[src/rtl/kgp_pkg.sv]
// ============================================================================
//  Module      : kgp_pkg
//  Description : Shared types and encodings for the KGP-RISC multi-cycle
//                sequencer: FSM states, instruction classes, opcode/funct
//                values, ALU function codes and branch condition codes.
//  Revision    : 1.0 - initial release
// ============================================================================
`default_nettype none

package kgp_pkg;

    // Sequencer states
    typedef enum logic [2:0] {
        ST_IDLE   = 3'd0,
        ST_FETCH  = 3'd1,
        ST_DECODE = 3'd2,
        ST_EXEC   = 3'd3,
        ST_MEM    = 3'd4,
        ST_WB     = 3'd5,
        ST_ERROR  = 3'd6
    } state_t;

    // Instruction classes seen by the sequencer
    typedef enum logic [2:0] {
        CLS_R      = 3'd0,
        CLS_I      = 3'd1,
        CLS_LD     = 3'd2,
        CLS_ST     = 3'd3,
        CLS_BRANCH = 3'd4
    } iclass_t;

    // Opcodes (irout[31:26])
    localparam logic [5:0] OP_RTYPE   = 6'b000000;
    localparam logic [5:0] OP_I_LAST  = 6'b011010;
    localparam logic [5:0] OP_MOVE    = 6'b011010;
    localparam logic [5:0] OP_LD      = 6'b100001;
    localparam logic [5:0] OP_ST      = 6'b100010;
    localparam logic [5:0] OP_BR      = 6'b110000;
    localparam logic [5:0] OP_BMI     = 6'b110001;
    localparam logic [5:0] OP_BPL     = 6'b110010;
    localparam logic [5:0] OP_BZ      = 6'b110011;

    // R-type funct range (irout[5:0])
    localparam logic [5:0] FUNCT_FIRST = 6'd1;
    localparam logic [5:0] FUNCT_LAST  = 6'd10;

    // ALU function codes
    localparam logic [3:0] ALU_ADD = 4'd0;
    localparam logic [3:0] ALU_SUB = 4'd1;
    localparam logic [3:0] ALU_AND = 4'd2;
    localparam logic [3:0] ALU_OR  = 4'd3;
    localparam logic [3:0] ALU_XOR = 4'd4;
    localparam logic [3:0] ALU_NOT = 4'd5;
    localparam logic [3:0] ALU_SLA = 4'd6;
    localparam logic [3:0] ALU_SLL = 4'd7;
    localparam logic [3:0] ALU_SRA = 4'd8;
    localparam logic [3:0] ALU_SRL = 4'd9;
    localparam logic [3:0] ALU_BRT = 4'b1010;

    // Branch condition codes
    localparam logic [1:0] OPC_BPL  = 2'b00;
    localparam logic [1:0] OPC_BMI  = 2'b01;
    localparam logic [1:0] OPC_BZ   = 2'b10;
    localparam logic [1:0] OPC_NONE = 2'b11;

endpackage : kgp_pkg

`default_nettype wire

[src/rtl/kgp_instr_decode.sv]
// ============================================================================
//  Module      : kgp_instr_decode
//  Description : Combinational instruction classifier. Maps the IR contents
//                to instruction class, ALU function, branch condition and an
//                illegal-instruction flag.
//  Revision    : 1.0 - initial release
// ============================================================================
`default_nettype none

module kgp_instr_decode
    import kgp_pkg::*;
(
    input  logic [31:0] instr,
    output iclass_t     iclass,
    output logic [3:0]  alufunc,
    output logic [1:0]  opcond,
    output logic        is_br,
    output logic        illegal
);

    logic [5:0] w_op;
    logic [5:0] w_funct;
    logic [5:0] w_funct_m1;

    assign w_op       = instr[31:26];
    assign w_funct    = instr[5:0];
    assign w_funct_m1 = w_funct - 6'd1;

    // Classify on the two top opcode bits, then validate the exact opcode
    always_comb begin
        iclass  = CLS_R;
        alufunc = ALU_ADD;
        opcond  = OPC_NONE;
        is_br   = 1'b0;
        illegal = 1'b1;
        case (w_op[5:4])
            2'b00: begin
                if ((w_op == OP_RTYPE) && (w_funct >= FUNCT_FIRST) && (w_funct <= FUNCT_LAST)) begin
                    iclass  = CLS_R;
                    alufunc = w_funct_m1[3:0];
                    illegal = 1'b0;
                end
            end
            2'b01: begin
                if (w_op <= OP_I_LAST) begin
                    iclass  = CLS_I;
                    // MOVE is an add of the immediate to the source
                    alufunc = (w_op == OP_MOVE) ? ALU_ADD : w_op[3:0];
                    illegal = 1'b0;
                end
            end
            2'b10: begin
                if (w_op == OP_LD) begin
                    iclass  = CLS_LD;
                    illegal = 1'b0;
                end else if (w_op == OP_ST) begin
                    iclass  = CLS_ST;
                    illegal = 1'b0;
                end
            end
            default: begin
                iclass  = CLS_BRANCH;
                alufunc = ALU_BRT;
                illegal = 1'b0;
                case (w_op)
                    OP_BR:   is_br  = 1'b1;
                    OP_BMI:  opcond = OPC_BMI;
                    OP_BPL:  opcond = OPC_BPL;
                    OP_BZ:   opcond = OPC_BZ;
                    default: illegal = 1'b1;
                endcase
            end
        endcase
    end

endmodule : kgp_instr_decode

`default_nettype wire

[src/rtl/kgp_multicycle_sequencer.sv]
// ============================================================================
//  Module      : kgp_multicycle_sequencer
//  Description : Moore FSM sequencing the KGP-RISC multi-cycle datapath
//                through FETCH/DECODE/EXEC/MEM/WB with imem/dmem ready
//                handshakes, a wait timeout and a sticky error state.
//                Optional performance counters when KGP_SEQ_PERF_EN is
//                defined (cycle_cnt, instret_cnt).
//  Revision    : 1.0 - initial release
// ============================================================================
`default_nettype none

module kgp_multicycle_sequencer
    import kgp_pkg::*;
#(
    parameter int MEM_TIMEOUT = 255,
    parameter int PERF_W      = 32
) (
    input  logic        clk,
    input  logic        reset,
    input  logic        run,
    input  logic [31:0] irout,
    input  logic        imem_ready,
    input  logic        dmem_ready,
    output logic        readim,
    output logic        ldir,
    output logic        ldnpc,
    output logic        ldA,
    output logic        ldB,
    output logic        ldimm,
    output logic [1:0]  opcond,
    output logic        alusel1,
    output logic        alusel2,
    output logic        aluen,
    output logic        ldaluout,
    output logic [3:0]  alufunc,
    output logic        regwrite,
    output logic        writedmem,
    output logic        readdmem,
    output logic        ldlmd,
    output logic        selwb,
    output logic        branch,
    output logic        ldpc,
    output logic        halted,
    output logic        error
`ifdef KGP_SEQ_PERF_EN
    ,
    output logic [PERF_W-1:0] cycle_cnt,
    output logic [PERF_W-1:0] instret_cnt
`endif
);

    localparam int               c_to_w    = (MEM_TIMEOUT < 2) ? 1 : $clog2(MEM_TIMEOUT + 1);
    localparam logic [c_to_w-1:0] c_to_last = c_to_w'(MEM_TIMEOUT - 1);
    localparam logic             c_to_en   = (MEM_TIMEOUT != 0);

    state_t              r_state;
    state_t              w_next_state;
    state_t              w_retire_state;
    logic [c_to_w-1:0]   r_to_cnt;
    logic                w_waiting;
    logic                w_timeout;
    logic                w_enter_wait;

    iclass_t             w_iclass;
    logic [3:0]          w_alufunc;
    logic [1:0]          w_opcond;
    logic                w_is_br;
    logic                w_illegal;

    kgp_instr_decode u_decode (
        .instr   (irout),
        .iclass  (w_iclass),
        .alufunc (w_alufunc),
        .opcond  (w_opcond),
        .is_br   (w_is_br),
        .illegal (w_illegal)
    );

    // A retiring instruction goes back to FETCH, or parks in IDLE once run drops
    assign w_retire_state = run ? ST_FETCH : ST_IDLE;

    assign w_waiting    = ((r_state == ST_FETCH) && !imem_ready) ||
                          ((r_state == ST_MEM)   && !dmem_ready);
    assign w_timeout    = c_to_en && w_waiting && (r_to_cnt == c_to_last);
    assign w_enter_wait = (w_next_state != r_state) &&
                          ((w_next_state == ST_FETCH) || (w_next_state == ST_MEM));

    // State register
    always_ff @(posedge clk) begin
        if (reset) begin
            r_state <= ST_IDLE;
        end else begin
            r_state <= w_next_state;
        end
    end

    // Wait-cycle counter: restarts on each FETCH/MEM entry, counts unready cycles
    always_ff @(posedge clk) begin
        if (reset || w_enter_wait) begin
            r_to_cnt <= '0;
        end else if (w_waiting && !w_timeout) begin
            r_to_cnt <= r_to_cnt + 1'b1;
        end
    end

    // Next-state logic
    always_comb begin
        w_next_state = r_state;
        case (r_state)
            ST_IDLE: begin
                if (run) w_next_state = ST_FETCH;
            end
            ST_FETCH: begin
                if (imem_ready)     w_next_state = ST_DECODE;
                else if (w_timeout) w_next_state = ST_ERROR;
            end
            ST_DECODE: begin
                w_next_state = w_illegal ? ST_ERROR : ST_EXEC;
            end
            ST_EXEC: begin
                case (w_iclass)
                    CLS_BRANCH:    w_next_state = w_retire_state;
                    CLS_LD, CLS_ST: w_next_state = ST_MEM;
                    default:       w_next_state = ST_WB;
                endcase
            end
            ST_MEM: begin
                if (dmem_ready)     w_next_state = (w_iclass == CLS_LD) ? ST_WB : w_retire_state;
                else if (w_timeout) w_next_state = ST_ERROR;
            end
            ST_WB: begin
                w_next_state = w_retire_state;
            end
            default: begin
                w_next_state = ST_ERROR;
            end
        endcase
    end

    // Output decode from state and IR; everything quiet while reset is asserted
    always_comb begin
        readim    = 1'b0;
        ldir      = 1'b0;
        ldnpc     = 1'b0;
        ldA       = 1'b0;
        ldB       = 1'b0;
        ldimm     = 1'b0;
        opcond    = OPC_NONE;
        alusel1   = 1'b0;
        alusel2   = 1'b0;
        aluen     = 1'b0;
        ldaluout  = 1'b0;
        alufunc   = ALU_ADD;
        regwrite  = 1'b0;
        writedmem = 1'b0;
        readdmem  = 1'b0;
        ldlmd     = 1'b0;
        selwb     = 1'b0;
        branch    = 1'b0;
        ldpc      = 1'b0;
        halted    = 1'b1;
        error     = 1'b0;
        if (!reset) begin
            case (r_state)
                ST_IDLE: begin
                    halted = 1'b1;
                end
                ST_FETCH: begin
                    halted = 1'b0;
                    readim = 1'b1;
                    ldir   = imem_ready;
                    ldnpc  = imem_ready;
                end
                ST_DECODE: begin
                    halted = 1'b0;
                    ldA    = 1'b1;
                    ldB    = 1'b1;
                    ldimm  = 1'b1;
                end
                ST_EXEC: begin
                    halted   = 1'b0;
                    aluen    = 1'b1;
                    ldaluout = 1'b1;
                    alufunc  = w_alufunc;
                    case (w_iclass)
                        CLS_R: begin
                            alusel1 = 1'b1;
                            alusel2 = 1'b0;
                        end
                        CLS_BRANCH: begin
                            alusel1 = 1'b0;
                            alusel2 = 1'b1;
                            opcond  = w_opcond;
                            branch  = w_is_br;
                            ldpc    = 1'b1;
                        end
                        default: begin
                            alusel1 = 1'b1;
                            alusel2 = 1'b1;
                        end
                    endcase
                end
                ST_MEM: begin
                    halted = 1'b0;
                    if (w_iclass == CLS_LD) begin
                        readdmem = 1'b1;
                        ldlmd    = dmem_ready;
                    end else begin
                        writedmem = 1'b1;
                        ldpc      = dmem_ready;
                    end
                end
                ST_WB: begin
                    halted   = 1'b0;
                    regwrite = 1'b1;
                    ldpc     = 1'b1;
                    selwb    = (w_iclass == CLS_LD);
                end
                default: begin
                    halted = 1'b1;
                    error  = 1'b1;
                end
            endcase
        end
    end

`ifdef KGP_SEQ_PERF_EN
    // Active-cycle counter: every cycle spent outside IDLE
    always_ff @(posedge clk) begin
        if (reset) begin
            cycle_cnt <= '0;
        end else if (r_state != ST_IDLE) begin
            cycle_cnt <= cycle_cnt + 1'b1;
        end
    end

    // Retired-instruction counter: one per ldpc pulse
    always_ff @(posedge clk) begin
        if (reset) begin
            instret_cnt <= '0;
        end else if (ldpc) begin
            instret_cnt <= instret_cnt + 1'b1;
        end
    end
`endif

endmodule : kgp_multicycle_sequencer

`default_nettype wire

[config.mk]
export PLATFORM = ihp-sg13g2
export DESIGN_NAME = kgp_multicycle_sequencer
export DESIGN_NICKNAME = d
export VERILOG_FILES = /design/src/rtl/kgp_pkg.sv /design/src/rtl/kgp_instr_decode.sv /design/src/rtl/kgp_multicycle_sequencer.sv
export SDC_FILE = /design/constraint.sdc
export NUM_CORES = 1
export LEC_CHECK = 0
export ABC_CLOCK_PERIOD_IN_PS = 1400
export BUFFER_PORTS_ARGS = -buffer_cell sg13g2_buf_1
export CAP_MARGIN = 10
export CELL_PAD_IN_SITES_DETAIL_PLACEMENT = 0
export CELL_PAD_IN_SITES_GLOBAL_PLACEMENT = 1
export CORE_UTILIZATION = 34
export DETAILED_ROUTE_END_ITERATION = 16
export PLACE_DENSITY_LB_ADDON = 0.12
export SLEW_MARGIN = 20
export SYNTH_ARGS = -nofsm -noshare
export SYNTH_HDL_FRONTEND = slang
export SYNTH_SLANG_ARGS = --single-unit
export TNS_END_PERCENT = 20
[constraint.sdc]
create_clock -name clk -period 1.4 [get_ports clk]
set_input_delay 0.28 -clock clk [delete_from_list [all_inputs] [get_ports clk]]
set_output_delay 0.28 -clock clk [all_outputs]
set_load 0.01 [all_outputs]
==> metrics.cfg <==
[run_status]
run_status = complete, but fails checks
violations = negative setup slack

[yosys]
synth-seq-cells = 11
yosys_warnings = 1
synth.avg_cell_area_um2 = 11.8
post_synth_inst_count = 167
netlist_area_um2 = 1960
post_synth_num_cell_types = 27
ys_seq_area_frac = 0.274
biggest_area_consumer_among_synthesized_cells = dfrbpq_1
yosys-top-cells-area = dfrbpq_1 (27%), nor2_1 (8.5%), nand2_1 (5.5%), a21oi_1 (5.1%), o21ai_1 (5.1%)
synthDominantCellAreaShare = 0.274

[power_and_ir_drop]
largest_vdd_supply_drop_mv = 1.85
powerDensity_nw_per_um2 = 275
power.static_leakage_nw = 162
post-layout-total-power_mw = 0.808

[timing]
setup_violations = 12
worst-slew-pin-transition_ns = 0.225
rsz0062_at_grt = yes
post-route-worst-setup-slack_ns = -0.0537
fin_setup_tns_ns = -0.209
fanout_violations = 0
worst_slew_margin_rel = 0.910
timing.final.hold_violations = 0
max_freq_mhz = 688
hold-worst-slack_ns = 0.319
timing_max_transition_violations_final = 0
period_needed_ns = 1.45
layout_worst_path_cycle_share = 1.04
timing.clock.skew_ns = 0.00159

[routing]
route.vias.total = 1437
route.final.wire_length_mm = 5.11
firstDrtPassIters = 4
metal4_wirelength_um = 70
wirelength_metal2_mm = 2.83
avgViaCountPerCell = 5.21
post-route-drc-count = 0
maxUsedRoutingLayer = Metal4
antenna_left = 0
metal3_wirelength_mm = 2.21
starting_drc_count_in_detailed_routing = 61
wl_per_cell_um = 18.5

[floorplanning]
die_extent_in_x_um = 111
floorplan.io_pins = 62
taps = 0
design.core.area_um2 = 5410
initial_utilization = 0.363
overall_die_height_um = 111
floorplan.die_area_um2 = 12300
row_count = 19

[setup_path]
critPathMaxStageDelay_ns = 0.18
data_required_time_at_the_worst_endpoint_ns = 1.12
startpoint = r_to_cnt[1]
setup.worst_path.end = ldpc
crit_path_top_cell_by_count = buf_2
path_cells = and4_1, nand4_1, buf_2, o21ai_1, buf_2, or4_1, o21ai_1, buf_2
worstSetupPathDepth = 8
critPathCaptureType = primary output
start_kind = flop
reg2reg_slack_ns = -0.02
worstSetupPathType = flop to primary output
ff2ff_path_depth = 11
critPathArrivalTime_ns = 1.17
crit_slowest_cell = dfrbpq_1
timing.rr.start = r_to_cnt[1]
cell_class_contributing_the_biggest_share_of_worst_path_delay = simple AND/OR/NAND/NOR gates
worstPathMaxFanout = 2
r2r-end = r_to_cnt[1]
critical_path_buf_inv_count = 3

[clocking]
cts.hold.buffers_added = 0
clk_pin_slew_worst_paths_ns = 0.04
insertion_delay_ns = 0.17
cts_root_buf = buf_4
cts-buffers-inserted = 3
clock_sinks = 11
cts.path.max_buffers = 2
clock_tree_from_tritoncts = done
cts_max_level = 1

[cells_and_area]
multi_input_area_um2 = 1320
finish.utilization = 0.544
syn_to_final_growth_pct = 49.8
stdcell_count = 276
final_layout_size_suffix_gt1_frac = 0.116
filler_cell_count = 353
fin_nets = 314
diode_count = 0
seqCellArea_um2 = 543

[job]
max_cap_viol_count = 0

[global_routing]
grt_antenna_before_repair = 0
first_pass_grt_wire_length_mm = 8.00
grt_start_max_net_pins = 9
via_count_of_the_first_global_routing_pass = 1459
grt-ovfl-total = 0
globalRouteTotalUtil = 0.0546

[placement]
port_buffers = 41
place.detailed.instances = 264
finalWeightedCongestion = 0.448
detailed_place_hpwl_mm = 4.19

[hold_path]
hold_path_class = flop to flop

## worst min-delay path: cells and delay by family, from the launching register on
family,cells,cell delay (ns)
AOI/OAI and AO/OA,1,0.05
and+or+nand+nor,1,0.04
DFF,1,0.19
## how the worst min path moves through the flow
| stage | startpoint | endpoint | slack, ns | depth (start not counted) |
|---|---|---|---|---|
| 6_report | r_to_cnt[0] | r_to_cnt[0] | 0.32 | 2 |
| 2_1_floorplan | r_to_cnt[0] | r_to_cnt[0] | 0.28 | 2 |
| 4_1_cts | r_to_cnt[0] | r_to_cnt[0] | 0.32 | 2 |
| 3_3_place_gp | r_to_cnt[0] | r_to_cnt[0] | 0.30 | 2 |
| 5_1_grt | r_to_cnt[0] | r_to_cnt[0] | 0.34 | 2 |
| 3_5_place_dp | r_to_cnt[0] | r_to_cnt[0] | 0.31 | 2 |
## per-layer routing
layer   global-route usage  vias up
Metal3              0.0877       27
Metal5                   0        -
Metal4                   0        0
Metal1                   -      787
Metal2               0.137      623
## cell usage in the layout, fill, tap and decap left out, drive strengths merged
cell type | Yosys | routed
nor2 | 23 | 23
nor4 | 4 | 4
a221oi | 1 | 1
tiehi | 1 | 11
and4 | 3 | 3
nand4 | 6 | 6
or4 | 2 | 2
nand2 | 15 | 15
xor2 | 5 | 5
a21oi | 12 | 12
a22oi | 5 | 5
nand2b | 6 | 6
nand3 | 8 | 8
and2 | 3 | 3
nor3 | 8 | 8
o21ai | 11 | 11
and3 | 1 | 1
nor2b | 6 | 6
or2 | 5 | 5
xnor2 | 5 | 5
buf | 11 | 109
nand3b | 1 | 1
dfrbpq | 11 | 11
a21o | 3 | 3
inv | 11 | 12
## through the flow
step / cell area [µm²] / worst slack [ns]
6_report: 2940 / -0.0537
5_1_grt: 2940 / -0.120
4_1_cts: 2800 / -0.0602
3_5_place_dp: 2710 / -0.104
3_3_place_gp: 2710 / -0.0704
2_1_floorplan: 2040 / 0.000746
## flip-flops by register name (all words and copies together), names as in the netlist
register,flops
r_to_cnt,8
r_state,3
## cell type report
class                   count  share of cell area
multi-input cells         133               0.449
repair buffers            106               0.301
flip-flops and latches     11               0.184
tie cells                  11              0.0271
inverters                  11              0.0216
clock buffers               3              0.0148
clock inverters             1             0.00185
## what timing repair did
| item | CTS | global route |
|---|---|---|
| endpoints found under the setup margin | 9 | 17 |
| endpoints found under the hold margin | 0 | 0 |
| resized for setup | 8 | 19 |
| pin swaps | 6 | 10 |
| setup buffers | 2 | 6 |
## report_power, final
part	total [mW]	internal, mW	switching [mW]
Clock	0.148	0.0809	0.0671
Combinational	0.211	0.101	0.110
Sequential	0.449	0.439	0.0100
Total	0.808	0.620	0.188
## cell usage after synthesis
library cell	n
o21ai_1	11
or2_1	5
and2_1	3
nand4_1	6
nand2_1	15
nor4_1	4
buf_1	9
and3_1	1
xor2_1	5
xnor2_1	5
a21oi_1	11
nand2b_1	6
a21o_1	3
nand3b_1	1
nand3_1	8
nor3_1	8
a221oi_1	1
inv_1	11
and4_1	3
or4_1	2
a22oi_1	5
buf_2	2
a21oi_2	1
nor2b_1	6
tiehi	1
nor2_1	23
dfrbpq_1	11
## cell families after synthesis
group / Yosys count / share of synthesized area
AOI/OAI and AO/OA: 32 / 0.163
xor gates and xnor gates: 10 / 0.0739
other: 1 / 0.00369
DFF: 11 / 0.274
buffers and inverters: 22 / 0.0730
and+or+nand+nor: 91 / 0.412
Power figures use the tool's default switching activity.
